The PDK used here is ASAP7 with modified .lib files: the timing, capacitance and power values were changed, while the .lef, .gds and wire RC files are unchanged. All results below are for the modified .lib, and differ from what the original PDK gives.

**config.mk**
```make
export PLATFORM = asap7
export DESIGN_NAME = spike_encoder
export DESIGN_NICKNAME = d
export VERILOG_FILES = /design/src/rtl/snn_pkg.sv /design/src/rtl/spike_encoder_wave_timer.sv /design/src/rtl/spike_encoder.sv
export SDC_FILE = /design/constraint.sdc
export NUM_CORES = 1
export LEC_CHECK = 0
export BUFFER_PORTS_ARGS = -buffer_cell BUFx2_ASAP7_75t_R
export CELL_PAD_IN_SITES_DETAIL_PLACEMENT = 0
export CELL_PAD_IN_SITES_GLOBAL_PLACEMENT = 2
export CORE_ASPECT_RATIO = 1.75
export CORE_MARGIN = 1
export CORE_UTILIZATION = 35
export CORNER = TC
export CTS_CLUSTER_DIAMETER = 25
export DETAILED_ROUTE_END_ITERATION = 10
export GPL_TIMING_DRIVEN = 0
export PLACE_DENSITY_LB_ADDON = 0.1
export SLEW_MARGIN = 5
export SYNTH_ARGS = -nofsm -noshare
export SYNTH_HDL_FRONTEND = slang
export SYNTH_HIERARCHICAL = 1
export SYNTH_MINIMUM_KEEP_SIZE = 0
export SYNTH_SLANG_ARGS = --single-unit
export TC_NLDM_LIB_FILES = /design/modified/asap7sc7p5t_AO_RVT_TT_nldm_211120.lib /design/modified/asap7sc7p5t_INVBUF_RVT_TT_nldm_220122.lib /design/modified/asap7sc7p5t_OA_RVT_TT_nldm_211120.lib /design/modified/asap7sc7p5t_SIMPLE_RVT_TT_nldm_211120.lib /design/modified/asap7sc7p5t_SEQ_RVT_TT_nldm_220123.lib
```
**constraint.sdc**
```tcl
# times in ps, capacitances in fF
create_clock -name clk -period 280 [get_ports clk]
set_input_delay 0 -clock clk [delete_from_list [all_inputs] [get_ports clk]]
set_output_delay 0 -clock clk [all_outputs]
set_load 10 [all_outputs]
```
**src/rtl/snn_pkg.sv**
```systemverilog
// Shared SNN definitions: default geometry for the spike path, the
// spike-time and spike-vector types, and the encoder state encoding.
package snn_pkg;

  localparam int NUM_SPIKES  = 8;
  localparam int TIME_PERIOD = 8;
  // One extra bit so TIME_PERIOD itself is representable as "no spike".
  localparam int TBITS       = $clog2(TIME_PERIOD) + 1;

  typedef logic [TBITS-1:0]      spike_time_t;
  typedef logic [NUM_SPIKES-1:0] spike_vec_t;

  typedef enum logic [1:0] {
    IDLE = 2'd0,
    RUN  = 2'd1,
    GAP  = 2'd2
  } enc_state_t;

endpackage

```
**src/rtl/spike_encoder_wave_timer.sv**
```systemverilog
// wave_timer: tick and gap counters for the spike encoder.
//   clk, rst_l  : clock, synchronous active-low reset
//   run, gap    : encoder is in RUN / GAP this cycle
//   tick        : tick within the wave, 0 outside RUN
//   wave_start  : RUN and tick == 0
//   wave_done   : RUN and tick == TIME_PERIOD-1
//   gap_end     : last quiet cycle of the gap
module wave_timer
  import snn_pkg::*;
#(
  parameter int TIME_PERIOD = snn_pkg::TIME_PERIOD,
  parameter int GAP_CYCLES  = 2,
  parameter int TBITS       = $clog2(TIME_PERIOD) + 1
) (
  input  logic             clk,
  input  logic             rst_l,
  input  logic             run,
  input  logic             gap,
  output logic [TBITS-1:0] tick,
  output logic             wave_start,
  output logic             wave_done,
  output logic             gap_end
);

  localparam int GW = $clog2(GAP_CYCLES + 1) + 1;
  localparam logic [TBITS-1:0] TICK_LAST = TBITS'(TIME_PERIOD - 1);
  localparam logic [GW-1:0]    GCNT_LAST = GW'((GAP_CYCLES > 0) ? GAP_CYCLES - 1 : 0);

  logic [GW-1:0] gcnt;

  // tick only advances inside RUN and wraps to 0 at the last tick; every
  // exit from RUN (to GAP, IDLE or a reload) therefore sees tick == 0.
  always_ff @(posedge clk) begin
    if (!rst_l) begin
      tick <= '0;
      gcnt <= '0;
    end else begin
      tick <= (run && (tick != TICK_LAST)) ? tick + 1'b1 : '0;
      gcnt <= gap ? gcnt + 1'b1 : '0;
    end
  end

  assign wave_start = run && (tick == '0);
  assign wave_done  = run && (tick == TICK_LAST);
  assign gap_end    = gap && (GAP_CYCLES > 0) && (gcnt == GCNT_LAST);

endmodule

```
**src/rtl/spike_encoder.sv**
```systemverilog
// spike_encoder: temporal-coding front end. Accepts a frame of per-input
// spike times over valid/ready into a one-deep pending buffer, then replays
// it as a wave of TIME_PERIOD ticks, pulsing spikes_out[i] at tick
// in_times[i]. A time >= TIME_PERIOD never spikes.
//   clk, rst_l  : clock, synchronous active-low reset
//   in_valid    : frame offered on in_times
//   in_ready    : pending buffer empty
//   in_times    : packed per-input spike times
//   spikes_out  : spike pulses to the neuron
//   tick        : current tick, 0 outside RUN
//   wave_start  : RUN cycle with tick == 0
//   wave_done   : RUN cycle with tick == TIME_PERIOD-1
//   busy        : state is not IDLE
module spike_encoder
  import snn_pkg::*;
#(
  parameter int NUM_SPIKES  = snn_pkg::NUM_SPIKES,
  parameter int TIME_PERIOD = snn_pkg::TIME_PERIOD,
  parameter int TBITS       = $clog2(TIME_PERIOD) + 1,
  parameter int GAP_CYCLES  = 2
) (
  input  logic                             clk,
  input  logic                             rst_l,
  input  logic                             in_valid,
  output logic                             in_ready,
  input  logic [NUM_SPIKES-1:0][TBITS-1:0] in_times,
  output logic [NUM_SPIKES-1:0]            spikes_out,
  output logic [TBITS-1:0]                 tick,
  output logic                             wave_start,
  output logic                             wave_done,
  output logic                             busy
);

  enc_state_t state, state_nx;

  logic [NUM_SPIKES-1:0][TBITS-1:0] pend_times;
  logic [NUM_SPIKES-1:0][TBITS-1:0] act_time;
  logic                             pend_full;

  logic run, gap, gap_end, load;

  wave_timer #(
    .TIME_PERIOD (TIME_PERIOD),
    .GAP_CYCLES  (GAP_CYCLES),
    .TBITS       (TBITS)
  ) u_timer (
    .clk        (clk),
    .rst_l      (rst_l),
    .run        (run),
    .gap        (gap),
    .tick       (tick),
    .wave_start (wave_start),
    .wave_done  (wave_done),
    .gap_end    (gap_end)
  );

  // State register.
  always_ff @(posedge clk) begin
    if (!rst_l) state <= IDLE;
    else        state <= state_nx;
  end

  // Next state. load marks every edge that moves the pending frame into
  // the active set; it always requires pend_full, so it never overlaps an
  // accept.
  always_comb begin
    state_nx = state;
    load     = 1'b0;
    case (state)
      IDLE: begin
        if (pend_full) begin
          state_nx = RUN;
          load     = 1'b1;
        end
      end
      RUN: begin
        if (wave_done) begin
          if (GAP_CYCLES > 0) begin
            state_nx = GAP;
          end else if (pend_full) begin
            state_nx = RUN;
            load     = 1'b1;
          end else begin
            state_nx = IDLE;
          end
        end
      end
      GAP: begin
        if (gap_end) begin
          if (pend_full) begin
            state_nx = RUN;
            load     = 1'b1;
          end else begin
            state_nx = IDLE;
          end
        end
      end
      default: state_nx = IDLE;
    endcase
  end

  // Outputs decoded from state.
  always_comb begin
    run  = (state == RUN);
    gap  = (state == GAP);
    busy = (state != IDLE);
  end

  assign in_ready = !pend_full;

  // Pending and active frame buffers.
  always_ff @(posedge clk) begin
    if (!rst_l) begin
      pend_full  <= 1'b0;
      pend_times <= '0;
      act_time   <= '0;
    end else begin
      if (load) begin
        act_time  <= pend_times;
        pend_full <= 1'b0;
      end else if (in_valid && !pend_full) begin
        pend_times <= in_times;
        pend_full  <= 1'b1;
      end
    end
  end

  // Per-input comparators. tick never exceeds TIME_PERIOD-1, so any
  // out-of-range time simply never matches.
  for (genvar i = 0; i < NUM_SPIKES; i++) begin : g_cmp
    assign spikes_out[i] = run && (act_time[i] == tick);
  end

endmodule

```
**asap7_excerpts/config.mk**
```make
# Excerpt of asap7/config.mk
# A value set with ?= is a default, which the design's own settings replace.
export DONT_USE_CELLS          = *x1p*_ASAP7* *xp*_ASAP7*
export DONT_USE_CELLS          += SDF* ICG*
export IO_PLACER_H             ?= M4
export IO_PLACER_V             ?= M5
export MIN_ROUTING_LAYER       ?= M2
export MIN_CLK_ROUTING_LAYER   ?= M4
export MAX_ROUTING_LAYER       ?= M7
```
**asap7_excerpts/tech.lef**
```lef
# Excerpt of asap7/lef/asap7_tech_1x_201209.lef
LAYER M2
  TYPE ROUTING ;
  DIRECTION HORIZONTAL ;
  WIDTH 0.018 ;
  PITCH 0.045 0.036 ;
END M2
LAYER M3
  TYPE ROUTING ;
  DIRECTION VERTICAL ;
  PITCH 0.036 ;
  WIDTH 0.018 ;
END M3
LAYER M4
  TYPE ROUTING ;
  DIRECTION HORIZONTAL ;
  PITCH 0.048 ;
  WIDTH 0.024 ;
END M4
LAYER M5
  TYPE ROUTING ;
  DIRECTION VERTICAL ;
  PITCH 0.048 ;
  WIDTH 0.024 ;
END M5
LAYER M6
  TYPE ROUTING ;
  DIRECTION HORIZONTAL ;
  PITCH 0.064 ;
  WIDTH 0.032 ;
END M6
LAYER M7
  TYPE ROUTING ;
  DIRECTION VERTICAL ;
  PITCH 0.064 ;
  WIDTH 0.032 ;
  TYPE ROUTING ;
  DIRECTION VERTICAL ;
END M7
# Excerpt of asap7/lef/asap7sc7p5t_28_R_1x_220121a.lef
SITE asap7sc7p5t
  CLASS CORE ;
  SIZE 0.054 BY 0.270 ;
END asap7sc7p5t
```
**asap7_excerpts/setRC.tcl**
```tcl
# Excerpt of asap7/setRC.tcl
# kohm/um and fF/um, for estimates until the routed wires are extracted.
set_layer_rc -layer M2 -resistance 4.62311E-02 -capacitance 1.84542E-01
set_layer_rc -layer M3 -resistance 3.63251E-02 -capacitance 1.53955E-01
set_layer_rc -layer M4 -resistance 2.03083E-02 -capacitance 1.89434E-01
set_layer_rc -layer M5 -resistance 1.93005E-02 -capacitance 1.71593E-01
set_layer_rc -layer M6 -resistance 1.18619E-02 -capacitance 1.76146E-01
set_layer_rc -layer M7 -resistance 1.25311E-02 -capacitance 1.47030E-01
set_wire_rc -signal -resistance 3.23151E-02 -capacitance 1.73323E-01
set_wire_rc -clock -resistance 5.13971E-02 -capacitance 1.44549E-01
```
**asap7_excerpts/modified/cells.lib**
```liberty
/* modified .lib (not the original values) */
/* Excerpt of the modified library that the flow read. Cells: for some kinds of gate, the type with
   the most instances after synthesis (run 1). It also covers part of the worst setup path after
   synthesis (run 1). Some of that path's arcs have their delay table, with only the index points
   near the path's slews and loads. Further tables are examples, with their first few index points
   only. Units and nominal conditions, the same in each file, are given once. Other cells,
   attributes and tables are omitted. */
/* /design/modified/asap7sc7p5t_AO_RVT_TT_nldm_211120.lib (modified) */
library (asap7sc7p5t_AO_RVT_TT_nldm_211120) {
  delay_model : table_lookup;
  capacitive_load_unit (1,ff);
  leakage_power_unit : "1pW";
  time_unit : "1ps";
  voltage_unit : "1V";
  nom_voltage : 0.7;
  lu_table_template (delay_template_7x7_x1) {
    variable_1 : input_net_transition;
    variable_2 : total_output_net_capacitance;
  }
  cell (AOI21x1_ASAP7_75t_R) {
    area : 0.11664;
    leakage_power () {
      value : 109.185;
    }
    pin (Y) {
      direction : output;
      function : "(!A1 * !B) + (!A2 * !B)";
      timing () {
        related_pin : "A1";
        timing_sense : negative_unate;
        timing_type : combinational;
        cell_rise (delay_template_7x7_x1) {
          index_1 ("5, 10");
          index_2 ("0.36, 0.72");
          values ( \
            "9.21087, 10.9334", \
            "10.6168, 12.323" \
          );
        }
      }
    }
    pin (A1) {
      direction : input;
      capacitance : 0.878891;
    }
    pin (A2) {
      direction : input;
      capacitance : 0.760998;
    }
    pin (B) {
      direction : input;
      capacitance : 0.896152;
    }
  }
}
/* /design/modified/asap7sc7p5t_INVBUF_RVT_TT_nldm_220122.lib (modified) */
library (asap7sc7p5t_INVBUF_RVT_TT_nldm_211120) {
  lu_table_template (delay_template_7x7_x1) {
    variable_1 : input_net_transition;
    variable_2 : total_output_net_capacitance;
  }
  cell (BUFx2_ASAP7_75t_R) {
    area : 0.0729;
    leakage_power () {
      value : 178.718;
    }
    pin (Y) {
      direction : output;
      function : "A";
    }
    pin (A) {
      direction : input;
      capacitance : 0.411395;
    }
  }
  cell (BUFx3_ASAP7_75t_R) {
    area : 0.08748;
    pin (Y) {
      direction : output;
      function : "A";
      timing () {
        related_pin : "A";
        timing_sense : positive_unate;
        timing_type : combinational;
        cell_rise (delay_template_7x7_x1) {
          index_1 ("10, 20, 40");
          index_2 ("1.44, 2.88, 5.76");
          values ( \
            "13.1732, 15.0174, 18.2658", \
            "15.7075, 17.5334, 20.76", \
            "19.7329, 21.6131, 24.8937" \
          );
        }
        cell_fall (delay_template_7x7_x1) {
          index_1 ("10, 20, 40, 80");
          index_2 ("1.44, 2.88, 5.76");
          values ( \
            "14.1163, 15.8361, 18.7292", \
            "16.9573, 18.662, 21.5391", \
            "21.736, 23.5294, 26.5018", \
            "28.3375, 30.2669, 33.4127" \
          );
        }
      }
    }
    pin (A) {
      direction : input;
      capacitance : 0.484784;
    }
  }
  cell (INVx1_ASAP7_75t_R) {
    area : 0.04374;
    leakage_power () {
      value : 70.0876;
    }
    pin (Y) {
      direction : output;
      function : "!A";
    }
    pin (A) {
      direction : input;
      capacitance : 0.595131;
    }
  }
  cell (INVx3_ASAP7_75t_R) {
    area : 0.0729;
    pin (Y) {
      direction : output;
      function : "!A";
      timing () {
        related_pin : "A";
        timing_sense : negative_unate;
        timing_type : combinational;
        cell_rise (delay_template_7x7_x1) {
          index_1 ("5, 10, 20, 40");
          index_2 ("2.88, 5.76, 11.52");
          values ( \
            "6.59936, 9.87925, 16.4661", \
            "8.16378, 11.4632, 18.031", \
            "10.8474, 14.6982, 21.2293", \
            "14.6909, 19.9558, 27.779" \
          );
        }
      }
    }
    pin (A) {
      direction : input;
      capacitance : 1.69619;
    }
  }
}
/* /design/modified/asap7sc7p5t_OA_RVT_TT_nldm_211120.lib (modified) */
library (asap7sc7p5t_OA_RVT_TT_nldm_211120) {
  lu_table_template (delay_template_7x7_x1) {
    variable_1 : input_net_transition;
    variable_2 : total_output_net_capacitance;
  }
  power_lut_template (power_template_7x7_x1) {
    variable_1 : input_transition_time;
    variable_2 : total_output_net_capacitance;
  }
  cell (OA211x2_ASAP7_75t_R) {
    area : 0.11664;
    leakage_power () {
      value : 166.368;
    }
    pin (Y) {
      direction : output;
      function : "(A1 * B * C) + (A2 * B * C)";
      internal_power () {
        related_pin : "C";
        when : "(!A1 * A2 * B)";
        rise_power (power_template_7x7_x1) {
          index_1 ("5, 10, 20");
          index_2 ("1.44, 2.88");
          values ( \
            "0.144136, 0.148871", \
            "0.142627, 0.147468", \
            "0.141551, 0.146021" \
          );
        }
      }
    }
    pin (A1) {
      direction : input;
      capacitance : 0.561306;
    }
    pin (A2) {
      direction : input;
      capacitance : 0.594444;
    }
    pin (B) {
      direction : input;
      capacitance : 0.452884;
    }
    pin (C) {
      direction : input;
      capacitance : 0.465122;
    }
  }
  cell (OA21x2_ASAP7_75t_R) {
    area : 0.10206;
    pin (Y) {
      direction : output;
      function : "(A1 * B) + (A2 * B)";
      timing () {
        related_pin : "A2";
        timing_sense : positive_unate;
        timing_type : combinational;
        cell_rise (delay_template_7x7_x1) {
          index_1 ("5, 10, 20");
          index_2 ("1.44, 2.88");
          values ( \
            "19.2594, 22.7116", \
            "20.6414, 24.0947", \
            "23.5766, 27.0616" \
          );
        }
      }
    }
    pin (A1) {
      direction : input;
      capacitance : 0.637887;
    }
    pin (A2) {
      direction : input;
      capacitance : 0.672625;
    }
    pin (B) {
      direction : input;
      capacitance : 0.658552;
    }
  }
}
/* /design/modified/asap7sc7p5t_SIMPLE_RVT_TT_nldm_211120.lib (modified) */
library (asap7sc7p5t_SIMPLE_RVT_TT_nldm_211120) {
  lu_table_template (delay_template_7x7_x1) {
    variable_1 : input_net_transition;
    variable_2 : total_output_net_capacitance;
  }
  power_lut_template (power_template_7x7_x1) {
    variable_1 : input_transition_time;
    variable_2 : total_output_net_capacitance;
  }
  cell (AND2x2_ASAP7_75t_R) {
    area : 0.08748;
    pin (Y) {
      direction : output;
      function : "(A * B)";
      timing () {
        related_pin : "B";
        timing_sense : positive_unate;
        timing_type : combinational;
        cell_rise (delay_template_7x7_x1) {
          index_1 ("5, 10, 20");
          index_2 ("2.88, 5.76, 11.52, 23.04");
          values ( \
            "18.8598, 24.0199, 33.643, 52.4652", \
            "20.2109, 25.3527, 35.0009, 53.7645", \
            "22.6885, 27.8456, 37.4821, 56.3033" \
          );
        }
      }
    }
    pin (A) {
      direction : input;
      capacitance : 0.517159;
    }
    pin (B) {
      direction : input;
      capacitance : 0.563165;
    }
  }
  cell (AND3x1_ASAP7_75t_R) {
    area : 0.08748;
    pin (Y) {
      direction : output;
      function : "(A * B * C)";
      timing () {
        related_pin : "C";
        timing_sense : positive_unate;
        timing_type : combinational;
        cell_rise (delay_template_7x7_x1) {
          index_1 ("40, 80, 160, 320");
          index_2 ("0.72, 1.44, 2.88");
          values ( \
            "23.7289, 26.8647, 32.2294", \
            "27.3734, 30.5749, 36.0394", \
            "32.536, 35.9049, 41.5121", \
            "39.4548, 43.1568, 49.1219" \
          );
        }
      }
    }
    pin (A) {
      direction : input;
      capacitance : 0.631038;
    }
    pin (B) {
      direction : input;
      capacitance : 0.591726;
    }
    pin (C) {
      direction : input;
      capacitance : 0.59095;
    }
  }
  cell (AND5x1_ASAP7_75t_R) {
    area : 0.11664;
    leakage_power () {
      value : 88.0172;
    }
    pin (Y) {
      direction : output;
      function : "(A * B * C * D * E)";
    }
    pin (A) {
      direction : input;
      capacitance : 0.551536;
    }
    pin (B) {
      direction : input;
      capacitance : 0.500398;
    }
    pin (C) {
      direction : input;
      capacitance : 0.499405;
    }
    pin (D) {
      direction : input;
      capacitance : 0.500945;
    }
    pin (E) {
      direction : input;
      capacitance : 0.540376;
    }
  }
  cell (NAND2x1_ASAP7_75t_R) {
    area : 0.08748;
    leakage_power () {
      value : 79.3749;
    }
    pin (Y) {
      direction : output;
      function : "(!A) + (!B)";
      timing () {
        related_pin : "A";
        timing_sense : negative_unate;
        timing_type : combinational;
        cell_rise (delay_template_7x7_x1) {
          index_1 ("5, 10");
          index_2 ("0.72, 1.44");
          values ( \
            "11.9337, 15.3425", \
            "13.9064, 17.4271" \
          );
        }
      }
    }
    pin (A) {
      direction : input;
      capacitance : 1.11891;
    }
    pin (B) {
      direction : input;
      capacitance : 1.11907;
    }
  }
  cell (NOR2x2_ASAP7_75t_R) {
    area : 0.1458;
    leakage_power () {
      value : 221.57;
    }
    pin (Y) {
      direction : output;
      function : "(!A * !B)";
      timing () {
        related_pin : "A";
        timing_sense : negative_unate;
        timing_type : combinational;
        cell_rise (delay_template_7x7_x1) {
          index_1 ("5, 10, 20");
          index_2 ("1.44, 2.88");
          values ( \
            "9.14199, 11.9458", \
            "10.6039, 13.426", \
            "12.91, 16.062" \
          );
        }
      }
    }
    pin (A) {
      direction : input;
      capacitance : 1.73771;
    }
    pin (B) {
      direction : input;
      capacitance : 1.84575;
    }
  }
  cell (OR4x1_ASAP7_75t_R) {
    area : 0.10206;
    leakage_power () {
      value : 68.3967;
    }
    pin (Y) {
      direction : output;
      function : "(A) + (B) + (C) + (D)";
      timing () {
        related_pin : "A";
        timing_sense : positive_unate;
        timing_type : combinational;
        cell_rise (delay_template_7x7_x1) {
          index_1 ("5, 10");
          index_2 ("0.72, 1.44, 2.88");
          values ( \
            "16.0608, 19.709, 26.6384", \
            "18.0778, 21.7087, 28.6445" \
          );
        }
      }
    }
    pin (A) {
      direction : input;
      capacitance : 0.685601;
    }
    pin (B) {
      direction : input;
      capacitance : 0.634633;
    }
    pin (C) {
      direction : input;
      capacitance : 0.629944;
    }
    pin (D) {
      direction : input;
      capacitance : 0.652317;
    }
  }
  cell (XOR2x2_ASAP7_75t_R) {
    area : 0.16038;
    leakage_power () {
      value : 299.119;
    }
    pin (Y) {
      direction : output;
      function : "(A * !B) + (!A * B)";
      timing () {
        related_pin : "A";
        timing_sense : positive_unate;
        timing_type : combinational;
        when : "!B";
        cell_rise (delay_template_7x7_x1) {
          index_1 ("5, 10, 20");
          index_2 ("1.44, 2.88, 5.76");
          values ( \
            "21.7255, 25.41, 31.7247", \
            "22.8632, 26.5452, 32.8598", \
            "24.9727, 28.6376, 34.9302" \
          );
        }
      }
      internal_power () {
        related_pin : "B";
        when : "!A";
        rise_power (power_template_7x7_x1) {
          index_1 ("5, 10, 20");
          index_2 ("1.44, 2.88, 5.76");
          values ( \
            "0.154486, 0.159317, 0.165493", \
            "0.1523, 0.157398, 0.16366", \
            "0.150125, 0.154665, 0.158301" \
          );
        }
      }
    }
    pin (A) {
      direction : input;
      capacitance : 0.810337;
    }
    pin (B) {
      direction : input;
      capacitance : 0.855387;
    }
  }
}
/* /design/modified/asap7sc7p5t_SEQ_RVT_TT_nldm_220123.lib (modified) */
library (asap7sc7p5t_SEQ_RVT_TT_nldm_220123) {
  lu_table_template (delay_template_7x7) {
    variable_1 : input_net_transition;
    variable_2 : total_output_net_capacitance;
  }
  power_lut_template (passive_power_template_7x1) {
    variable_1 : input_transition_time;
  }
  cell (DFFHQNx1_ASAP7_75t_R) {
    area : 0.2916;
    leakage_power () {
      value : 192.979;
    }
    pin (QN) {
      direction : output;
      function : "IQN";
      timing () {
        related_pin : "CLK";
        timing_sense : non_unate;
        timing_type : rising_edge;
        cell_fall (delay_template_7x7) {
          index_1 ("5, 10, 20");
          index_2 ("0.72, 1.44");
          values ( \
            "61.7392, 68.8556", \
            "64.104, 71.2184", \
            "68.5531, 75.6696" \
          );
        }
      }
    }
    pin (CLK) {
      direction : input;
      capacitance : 0.469989;
      internal_power () {
        when : "(!D * !QN)";
        fall_power (passive_power_template_7x1) {
          index_1 ("5, 10");
          values ( \
            "0.401686, 0.399284" \
          );
        }
      }
    }
    pin (D) {
      direction : input;
      capacitance : 0.553234;
    }
    ff (IQN,IQNN) {
      clocked_on : "CLK";
      next_state : "!D";
    }
  }
}
```
The following results are with the modified .lib, not the original.
; ---- The excerpt's cells in the synthesized netlist (run 1)
[synth_cells_by_type]
columns = lib_cell, count, area_um2
row1 = DFFHQNx1, 74, 21.578
row2 = INVx1, 69, 3.018
row3 = OA211x2, 67, 7.815
row4 = NAND2x1, 33, 2.887
row5 = OR4x1, 32, 3.266
row6 = XOR2x2, 28, 4.491
row7 = BUFx2, 19, 1.385
row8 = BUFx3, 11, 0.962
row9 = AND5x1, 8, 0.933
row10 = AND3x1, 7, 0.612
row11 = AOI21x1, 2, 0.233
row12 = OA21x2, 2, 0.204
row13 = AND2x2, 2, 0.175
row14 = NOR2x2, 1, 0.146
row15 = INVx3, 1, 0.073
row16 = types not in the excerpt (11), 27, 3.310
row17 = total, 383, 51.088

; ---- Slew, load and delay along the worst setup path after synthesis (run 1)
; OpenSTA, ideal clock, no wires.
[synth_path_start]
kind = reg2reg
launch_clk_at_ps = 0.0
[synth_path_arcs]
columns = lib_cell, pins, edge_in_out, in_slew_ps, output_load_fF, arc_delay_ps, out_arrival_ps
row1 = DFFHQNx1, CLK -> QN, rise -> fall, 0.0, 0.48, 57.0, 57.0
row2 = BUFx3, A -> Y, fall -> fall, 22.7, 4.40, 20.9, 77.9
row3 = INVx3, A -> Y, fall -> rise, 11.4, 5.78, 11.9, 89.8
row4 = BUFx3, A -> Y, rise -> rise, 16.8, 5.74, 19.9, 109.8
row5 = AND2x2, B -> Y, rise -> rise, 16.2, 6.82, 28.7, 138.4
row6 = AND5x1, E -> Y, rise -> rise, 28.4, 11.19, 70.9, 209.3
row7 = AND3x1, C -> Y, rise -> rise, 86.0, 0.67, 27.5, 236.9
row8 = OA21x2, A2 -> Y, rise -> rise, 11.2, 0.55, 18.9, 255.8
[synth_path_end]
arrival_ps = 255.8
required_time_ps = 257.3
path_slack_ps = 1.5

The following results are with the modified .lib, not the original.
==> out/results.ini, run 1 <==
[sta]
fin_crit_sh_pct=96.73
timing.setup.tns_ps=0
rsz0062_at_grt=no
max_freq_mhz=3692
hold_ws_ps=5.753
tightest_slew_ps=66.63
slew_viol_final=0
relSlewSlack_pct=79.18
finalSetupViolations=0
fin_skew_ps=2.955
timing.final.crit_period_ps=270.8
hold_viol=0

[pwr]
irDropWorstVdd_v=0.003410
cellPowerDensity_nw_per_um2=11300
power.total_w=0.0007859
leakage_nw=72.75

[floorplanning]
initial_core_util_pct=35.96
dieWidth_um=11.13
die_height_um=17.98
die-area_um2=200.2
num_rows=58
core_area_um2=142.1
pin_count=51

[outcome]
status=completed

[worst_setup_path]
r2r-start=state[0]
r2r_setup_slack_ps=9
critPathLaunch=state[0]
arrival_ps=310
start_kind=flop
r2r_cells=7
crit_type=reg -> reg
crit_required_ps=319
cp-end-kind=flop
cp_max_fo=7
r2r-end=act_time[31]

[hold_path]
worstHoldStart=in_valid
min_path_cells=6
whs_endpoint=pend_full
hp-class=in -> reg

[grt]
grt_pass1_wl_mm=1.794
busiest_layer=M3
grt.m3_usage_pct=15.96
grt_use_m4_pct=1.940
grt_remaining_overflow=0
grt_max_degree=13
grt_pass1_vias=3908
grt_usage_pct=7.064
use_m2_pct=13.89

[cts]
clk_pin_slew_worst_paths_ps=18
cts_buffers=9
cts_max_path_buffers=2
cts_root_buffer=BUFx4
clock_sinks=74
clk_latency_ps=46
cts_tree=built
htree_levels=3

[layout]
n_fill_cell=789
regArea_um2=21.59
layout-drive-gt1-share_pct=58.29
final_nets=591
utilization_pct=48.93
diodes=0
syn2layout_area_growth_pct=36.07
multi_input_area_um2=22.92

[routing]
drt_wl_total_mm=1.144
avgRoutedWirePerCell_um=1.690
wl_m2_um=436
vias=3839
ant_nets=0
viasPerCell=5.671
drtPass1Iterations=3
drcViolationCount=0
m3WireLength_um=628
drt_iter0_drc=54
wl_m4_um=51

[yosys]
synth_area_um2=51.09
synth_area_leader_cell=DFFHQNx1
syn_area_per_cell_um2=0.1334
synth_cells=383
syn_nets=418
ys_types=26
yosys_warnings=33
synthTopCellsByArea=DFFHQNx1 42%, OA211x2 15%, XOR2x2 8.8%
synth_top_area_share_pct=42.24
synth_seq_area_share_pct=42.24
ys_ff_latch=74

[placed_design]
portBuffers=49
gp_congestion=0.5171
dp_hpwl_um=834.1

[job]
max_cap_viol_count=0

## power breakdown
| group | switching [W] | internal [W] |
|---|---|---|
| combinational | 0.0000870 | 0.0000970 |
| clock | 0.000110 | 0.000230 |
| sequential | 0.0000179 | 0.000244 |
## per-layer routing
layer  vias to the layer above  part of all wire (%)
M6                           0                     0
M3                         118                    55
M7                           -                     0
M5                           0                   2.4
M1                        1634                     -
M4                          30                   4.5
M2                        2057                    38
## kinds of logic (layout without fill, tap and decap cells)
family / count (synthesis) / count (layout) / synth area share [%]
simple gates: 93 / 93 / 17.78
compound gates: 74 / 74 / 16.84
xor+xnor: 32 / 32 / 10.10
flops: 74 / 74 / 42.24
buf+inv: 110 / 288 / 13.04
## layout by cell type, fill, tap and decap left out, types with 6 or more instances in the layout
cell type | synthesis | final
BUFx3 | 11 | 22
BUFx4f | 0 | 7
XOR2x2 | 28 | 28
BUFx2 | 19 | 164
AND5x1 | 8 | 8
INVx1 | 69 | 69
NAND2x1 | 33 | 33
AND3x1 | 7 | 7
OR4x1 | 32 | 32
OA211x2 | 67 | 67
BUFx6f | 5 | 6
DFFHQNx1 | 74 | 73
BUFx4 | 0 | 9
## registers in the layout (all words and copies together) (netlist names)
name	cells
pend_full	1
u_timer/gcnt	3
state	2
pend_times	32
u_timer/tick	4
act_time	32
## worst max-delay path, cell delays in order, from the launching register on
cell and delay (ps):
DFFHQNx1 68, BUFx3 20, AND2x2 21, AND4x2 33, NOR2x2 21, BUFx4f 21, OR4x1 44, OA211x2 34
## what timing repair did
| action | CTS | global route |
|---|---|---|
| hold buffers | 103 | 0 |
| cloned | 0 | 3 |
| endpoints found under the setup margin | 39 | 40 |
| hold endpoints to repair | 58 | 0 |
| gates resized for setup | 6 | 16 |
| pin swaps | 3 | 1 |
| setup buffers | 5 | 4 |
## metrics by stage
stage               setup slack [ps]  std cells  cell area (µm²)
CTS                           0.2316        672            68.89
floorplan                      1.534        383            51.09
global placement              -15.47        548            58.04
finish                         9.170        677            69.52
global route                  0.1448        677            69.52
detailed placement            -13.93        548            58.04
## worst max-delay path by stage
stage	to	slack [ps]
after floorplan	state[1]	2
after global placement	act_time[16]	-15
after detailed placement	act_time[16]	-14
after CTS	act_time[27]	0.2
after global routing	act_time[27]	0.1
final	act_time[31]	9
## synthesized netlist by cell type
| cell type | instances |
|---|---|
| DFFHQNx1 | 74 |
| INVx1 | 69 |
| OA211x2 | 67 |
| NAND2x1 | 33 |
| OR4x1 | 32 |
| XOR2x2 | 28 |
| BUFx2 | 19 |
| BUFx3 | 11 |
| AND5x1 | 8 |
| AND3x1 | 7 |
| BUFx6f | 5 |
| INVx2 | 4 |
| AND4x1 | 3 |
| AND4x2 | 3 |
| OAI21x1 | 3 |
| AND2x2 | 2 |
| AOI21x1 | 2 |
| OA21x2 | 2 |
| OR3x1 | 2 |
| XNOR2x2 | 2 |
| XOR2x1 | 2 |
| BUFx12f | 1 |
| INVx3 | 1 |
| NAND2x2 | 1 |
| NOR2x1 | 1 |
| NOR2x2 | 1 |
## area by class of cell
type                    instances  share of cell area, %
clock buffers                  15                  3.922
multi-input cells             199                  32.97
well taps                     116                  4.866
clock inverters                 1                 0.1258
plain buffers                  34                  4.530
repair buffers                164                  17.74
flip-flops and latches         74                  31.06
inverters                      74                  4.782
(Power assumes the default switching activity.)
==> run 2, diff against run 1 <==
--- a/config.mk
+++ b/config.mk
@@ -5,12 +5,13 @@
 export SDC_FILE = /design/constraint.sdc
 export NUM_CORES = 1
 export LEC_CHECK = 0
+export ABC_AREA = 1
 export BUFFER_PORTS_ARGS = -buffer_cell BUFx2_ASAP7_75t_R
 export CELL_PAD_IN_SITES_DETAIL_PLACEMENT = 0
 export CELL_PAD_IN_SITES_GLOBAL_PLACEMENT = 2
 export CORE_ASPECT_RATIO = 1.75
 export CORE_MARGIN = 1
-export CORE_UTILIZATION = 35
+export CORE_UTILIZATION = 36
 export CORNER = TC
 export CTS_CLUSTER_DIAMETER = 25
 export DETAILED_ROUTE_END_ITERATION = 10
@@ -23,3 +24,4 @@
 export SYNTH_MINIMUM_KEEP_SIZE = 0
 export SYNTH_SLANG_ARGS = --single-unit
 export TC_NLDM_LIB_FILES = /design/modified/asap7sc7p5t_AO_RVT_TT_nldm_211120.lib /design/modified/asap7sc7p5t_INVBUF_RVT_TT_nldm_220122.lib /design/modified/asap7sc7p5t_OA_RVT_TT_nldm_211120.lib /design/modified/asap7sc7p5t_SIMPLE_RVT_TT_nldm_211120.lib /design/modified/asap7sc7p5t_SEQ_RVT_TT_nldm_220123.lib
+export TNS_END_PERCENT = 30
The following results are with the modified .lib, not the original.
==> out/results.ini, run 2 <==
[layout]
n_fill_cell=893
utilization_pct=47.06
mostFrequentLayoutCell=BUFx2
top_regs=act_time: 32 flops, pend_times: 32 flops, u_timer/tick: 4 flops
fin_area_um2=78.24
multi_input_area_um2=32.97
regArea_um2=21.58
diodes=0
syn2layout_area_growth_pct=28.53
layout_common_cells=162 x BUFx2, 74 x DFFHQNx1, 69 x AND3x1
layout-drive-gt1-share_pct=50.41
final_nets=641

[outcome]
status=completed

[grt]
grt_remaining_overflow=0
grt_usage_pct=6.733
grt_max_degree=14
grt_pass1_vias=4148
grt_pass1_wl_mm=1.925

[pwr]
leakage_nw=81.60
irDropWorstVdd_v=0.003199
cellPowerDensity_nw_per_um2=9552

[hold_path]
hp-class=in -> reg

[yosys]
ys_ff_latch=74
ys_async_sr_fraction_pct=0
synth_area_leader_cell=DFFHQNx1
yosysMostFrequentCell=DFFHQNx1
synth_common_cells=74 x DFFHQNx1, 69 x AND3x1, 53 x NOR2x1
ys_types=27
synthTopCellsByArea=DFFHQNx1 35%, AND3x1 9.9%, XNOR2x2 7.6%
synth_area_um2=60.87
yosys_warnings=33
syn_area_per_cell_um2=0.1383
yosys_most_used_dff=DFFHQNx1
synth_top_area_share_pct=35.45
synth_seq_area_share_pct=35.45
syn_nets=475
synth_cells=440

[worst_setup_path]
cp_max_fo=8
crit_type=reg -> out
arrival_ps=269
r2r-start=state[0]
critPathLaunch=u_timer/tick[3]
r2r-end=act_time[21]
r2r_cells=9
start_kind=flop
r2r_setup_slack_ps=12
cp-end-kind=primary output
crit_required_ps=280
cp-endpoint=spikes_out[5]

[floorplanning]
dieWidth_um=11.83
num_rows=63
die_height_um=19.20
core_area_um2=166.3
initial_core_util_pct=36.61
pin_count=51
die-area_um2=227.1

[sta]
fin_skew_ps=2.892
relSlewSlack_pct=80.68
timing.final.crit_period_ps=268.5
max_freq_mhz=3724
fin_crit_sh_pct=95.90
finalSetupViolations=0
hold_viol=0
timing.setup.tns_ps=0
rsz0062_at_grt=no
slew_viol_final=0
tightest_slew_ps=61.84

[routing]
drt_iter0_drc=38
drcViolationCount=0
drtPass1Iterations=3
avgRoutedWirePerCell_um=1.573
viasPerCell=5.320
drt_wl_total_mm=1.159
vias=3921
ant_nets=0

[cts]
clock_sinks=74
cts_max_path_buffers=2
cts_root_buffer=BUFx4
htree_levels=3
cts_buffers=9
clk_pin_slew_worst_paths_ps=20
cts_tree=built
clk_latency_ps=47

[placed_design]
dp_hpwl_um=920.6
placed_cell_area_um2=68.12
portBuffers=49
gp_congestion=0.5144

[job]
max_cap_viol_count=0

==> run 2: changes by cell type after synthesis, sizes merged, moves of 30 or more <==
cell   delta
AND3     +72
OA211    -67
NOR2     +55
NOR3     +32
OR4      -32
AOI21    +31
OA21     +30
==> run 2: layer usage <==
layer  share of wire, %  GRT usage, %  routed length (µm)  vias up
M2                   38         13.10                 438     2038
M3                   55         15.31                 640      106
M6                    0             0                   0        0
M1                    -             -                   -     1748
M5                  2.3         1.863                  27        0
M4                  4.6         2.114                  53       29
M7                    0             0                   0        -
==> run 2: what timing repair did <==
action	in CTS	in global routing
hold buffers	98	4
resized for setup	0	6
endpoints found under the setup margin	8	5
setup buffers	4	0
endpoints found under the hold margin	43	4
cloned	0	0
==> run 2: worst min path at each step <==
| stage | endpoint | startpoint | cells after the start | slack (ps) |
|---|---|---|---|---|
| 2_1_floorplan | u_timer/gcnt[0] | rst_l | 1 | -3 |
| 3_3_place_gp | u_timer/gcnt[0] | rst_l | 2 | 16 |
| 3_5_place_dp | u_timer/gcnt[0] | rst_l | 2 | 17 |
| 4_1_cts | pend_times[5] | in_times[5] | 5 | 0.0007 |
| 5_1_grt | pend_times[4] | in_times[4] | 5 | 0.07 |
| 6_report | pend_times[5] | in_times[5] | 5 | 1 |
==> run 2: through the flow <==
step	std cells	power, W	hold slack (ps)	setup slack [ps]
floorplan	440	0.0004215	-3.238	2.061
global route	737	0.0007736	0.07154	0.8648
global placement	615	0.0004517	16.45	10.62
finish	737	0.0007473	1.484	11.48
CTS	733	0.0007520	0.0006800	4.233
detailed placement	615	0.0004529	16.59	10.35
==> run 2: final cells by class <==
| type | instances | area share, % |
|---|---|---|
| tap | 126 | 4.696 |
| clock inverter | 4 | 0.4659 |
| inverter | 46 | 2.739 |
| multi-input combinational | 283 | 42.14 |
| sequential | 74 | 27.58 |
| clock buffer | 12 | 2.404 |
| buffer | 37 | 5.367 |
| timing repair buffer | 155 | 14.61 |
==> run 2: logic make-up after synthesis <==
group           Yosys count  synth area share [%]
xor+xnor                 33                 8.719
flops                    74                 35.45
compound gates           69                 12.65
simple gates            181                 32.79
buf+inv                  83                 10.40
==> run 2: critical path, stage by stage (launching register included) <==
cell and delay [ps]:
DFFHQNx1 83, INVx3 13, BUFx2 26, XNOR2x2 39
NOR2x1 10, AND3x1 19, BUFx2 28
==> run 2: where the power goes <==
| part | total [W] | switching, W | internal, W |
|---|---|---|---|
| Combinational | 0.000214 | 0.000110 | 0.000104 |
| Sequential | 0.000256 | 0.0000149 | 0.000241 |
| Clock | 0.000278 | 0.000116 | 0.000161 |
==> run 3, diff against run 2 <==
--- a/config.mk
+++ b/config.mk
@@ -5,13 +5,12 @@
 export SDC_FILE = /design/constraint.sdc
 export NUM_CORES = 1
 export LEC_CHECK = 0
-export ABC_AREA = 1
 export BUFFER_PORTS_ARGS = -buffer_cell BUFx2_ASAP7_75t_R
 export CELL_PAD_IN_SITES_DETAIL_PLACEMENT = 0
 export CELL_PAD_IN_SITES_GLOBAL_PLACEMENT = 2
 export CORE_ASPECT_RATIO = 1.75
 export CORE_MARGIN = 1
-export CORE_UTILIZATION = 36
+export CORE_UTILIZATION = 35
 export CORNER = TC
 export CTS_CLUSTER_DIAMETER = 25
 export DETAILED_ROUTE_END_ITERATION = 10
The following results are with the modified .lib, not the original.
==> out/results.ini, run 3 (synthesis results as in run 1) <==
[outcome]
status=completed

[cts]
clk_latency_ps=46
cts_root_buffer=BUFx4
cts_buffers=9
cts_max_path_buffers=2
cts_tree=built
clk_pin_slew_worst_paths_ps=18
htree_levels=3
clock_sinks=74

[worst_setup_path]
crit_family=simple AND/OR/NAND/NOR gates
start_kind=flop
arrival_ps=310
cp-end-kind=flop
r2r-end=act_time[31]
cp_cell_sequence=BUFx3, AND2x2, AND4x2, NOR2x2, BUFx4f, OR4x1, OA211x2
crit_buf_inv=2
r2r-start=state[0]
crit_type=reg -> reg
r2r_setup_slack_ps=9
cp_max_fo=7
crit_required_ps=319
slowest_stage=DFFHQNx1
max_stage_delay_ps=68
r2r_cells=7

[layout]
layout_common_cells=160 x BUFx2, 73 x DFFHQNx1, 69 x INVx1
final_nets=591
fin_area_um2=69.58
utilization_pct=48.97
mostFrequentLayoutCell=BUFx2
top_regs=act_time: 32 flops, pend_times: 32 flops, u_timer/tick: 4 flops
diodes=0
n_fill_cell=787
final_cell_count_no_fill=677
layout-drive-gt1-share_pct=58.29
syn2layout_area_growth_pct=36.19

[floorplanning]
num_rows=58
die_height_um=17.98
initial_core_util_pct=35.96
die-area_um2=200.2
pin_count=51
dieWidth_um=11.13
core_area_um2=142.1

[sta]
relSlewSlack_pct=79.18
hold_viol=0
finalSetupViolations=0
fin_crit_sh_pct=96.73
max_freq_mhz=3692
finalWorstSetupSlack_ps=9.170
timing.setup.tns_ps=0
timing.final.crit_period_ps=270.8
slew_viol_final=0
fin_skew_ps=2.955
tightest_slew_ps=66.63
rsz0062_at_grt=no

[placed_design]
placed_cell_area_um2=58.04
dp_hpwl_um=834.1
pre_cts_ws_ps=-13.93
gp_congestion=0.5171
placed_cells=548
portBuffers=49

[grt]
grt_pass1_wl_mm=1.794
grt_remaining_overflow=0
grt_pass1_vias=3908
grt_max_degree=13
grt_usage_pct=7.064

[routing]
drcViolationCount=0
avgRoutedWirePerCell_um=1.690
drt_iter0_drc=54
drt_wl_total_mm=1.144
viasPerCell=5.668
ant_nets=0
vias=3837
drtPass1Iterations=3

[pwr]
leakage_nw=73.04
cellPowerDensity_nw_per_um2=11310
irDropWorstVdd_v=0.003410

[hold_path]
worstHoldStart=in_valid
hp-class=in -> reg
whs_endpoint=pend_full
min_path_cells=6

[job]
max_cap_viol_count=0

## run 3: changes by cell type in the layout (fill, tap and decap cells not counted), sizes merged, moves of 4 or more
cell   before  now
AOI21      33    2
AND4        2    6
NOR3       32    0
OR4         0   32
OA21       32    2
XNOR2      29    2
NOR2       57    2
AND5        0    8
OA211       0   67
INV        50   75
BUF       204  213
NAND2       6   34
XOR2        4   30
AND3       79    7
## run 3: tightest hold or removal path, stage by stage
cell and delay (ps):
BUFx2 11, BUFx2 15, BUFx2 15, OAI21x1 9, BUFx2 13, NOR2x1 7
## run 3: power breakdown
part,switching [W],leakage [nW],total [W],internal [W]
Combinational,0.0000871,53.7,0.000185,0.0000978
Clock,0.000110,5.30,0.000340,0.000230
Sequential,0.0000179,14.0,0.000262,0.000244
Total,0.000215,73.0,0.000787,0.000571
## run 3: final cells by class
type	count	area [µm²]	area share (%)
inverters	74	3.324	4.778
well taps	116	3.383	4.862
multi-input cells	199	22.92	32.94
repair buffers	164	12.39	17.81
flip-flops and latches	74	21.59	31.04
plain buffers	34	3.149	4.526
clock inverters	1	0.08748	0.1257
clock buffers	15	2.726	3.919
## run 3: worst max-delay path by stage
stage,from,to,cells after the start
final,state[0],act_time[31],7
after global routing,state[1],act_time[27],7
after floorplan,state[0],state[1],7
after global placement,state[1],act_time[16],8
after detailed placement,state[1],act_time[16],8
after CTS,state[1],act_time[27],8
## run 3: per-stage QoR
| stage | total power, W | hold WS (ps) |
|---|---|---|
| floorplan | 0.0003916 | 2.241 |
| global placement | 0.0004221 | 19.78 |
| detailed placement | 0.0004223 | 20.13 |
| CTS | 0.0007880 | 3.732 |
| global route | 0.0008084 | 5.954 |
| finish | 0.0007866 | 5.753 |
## run 3: layer usage
layer  track usage [%]  wire (µm)
M3               15.96        627
M6                   0          0
M7                   0          0
M4               1.940         51
M5               2.221         29
M2               13.89        436
## run 3: timing repair
action	CTS	global route
hold endpoints to repair	58	0
endpoints found under the setup margin	39	40
hold buffers	103	0
cloned	0	3
pin swaps	3	1
gates resized for setup	6	20
setup buffers	5	4
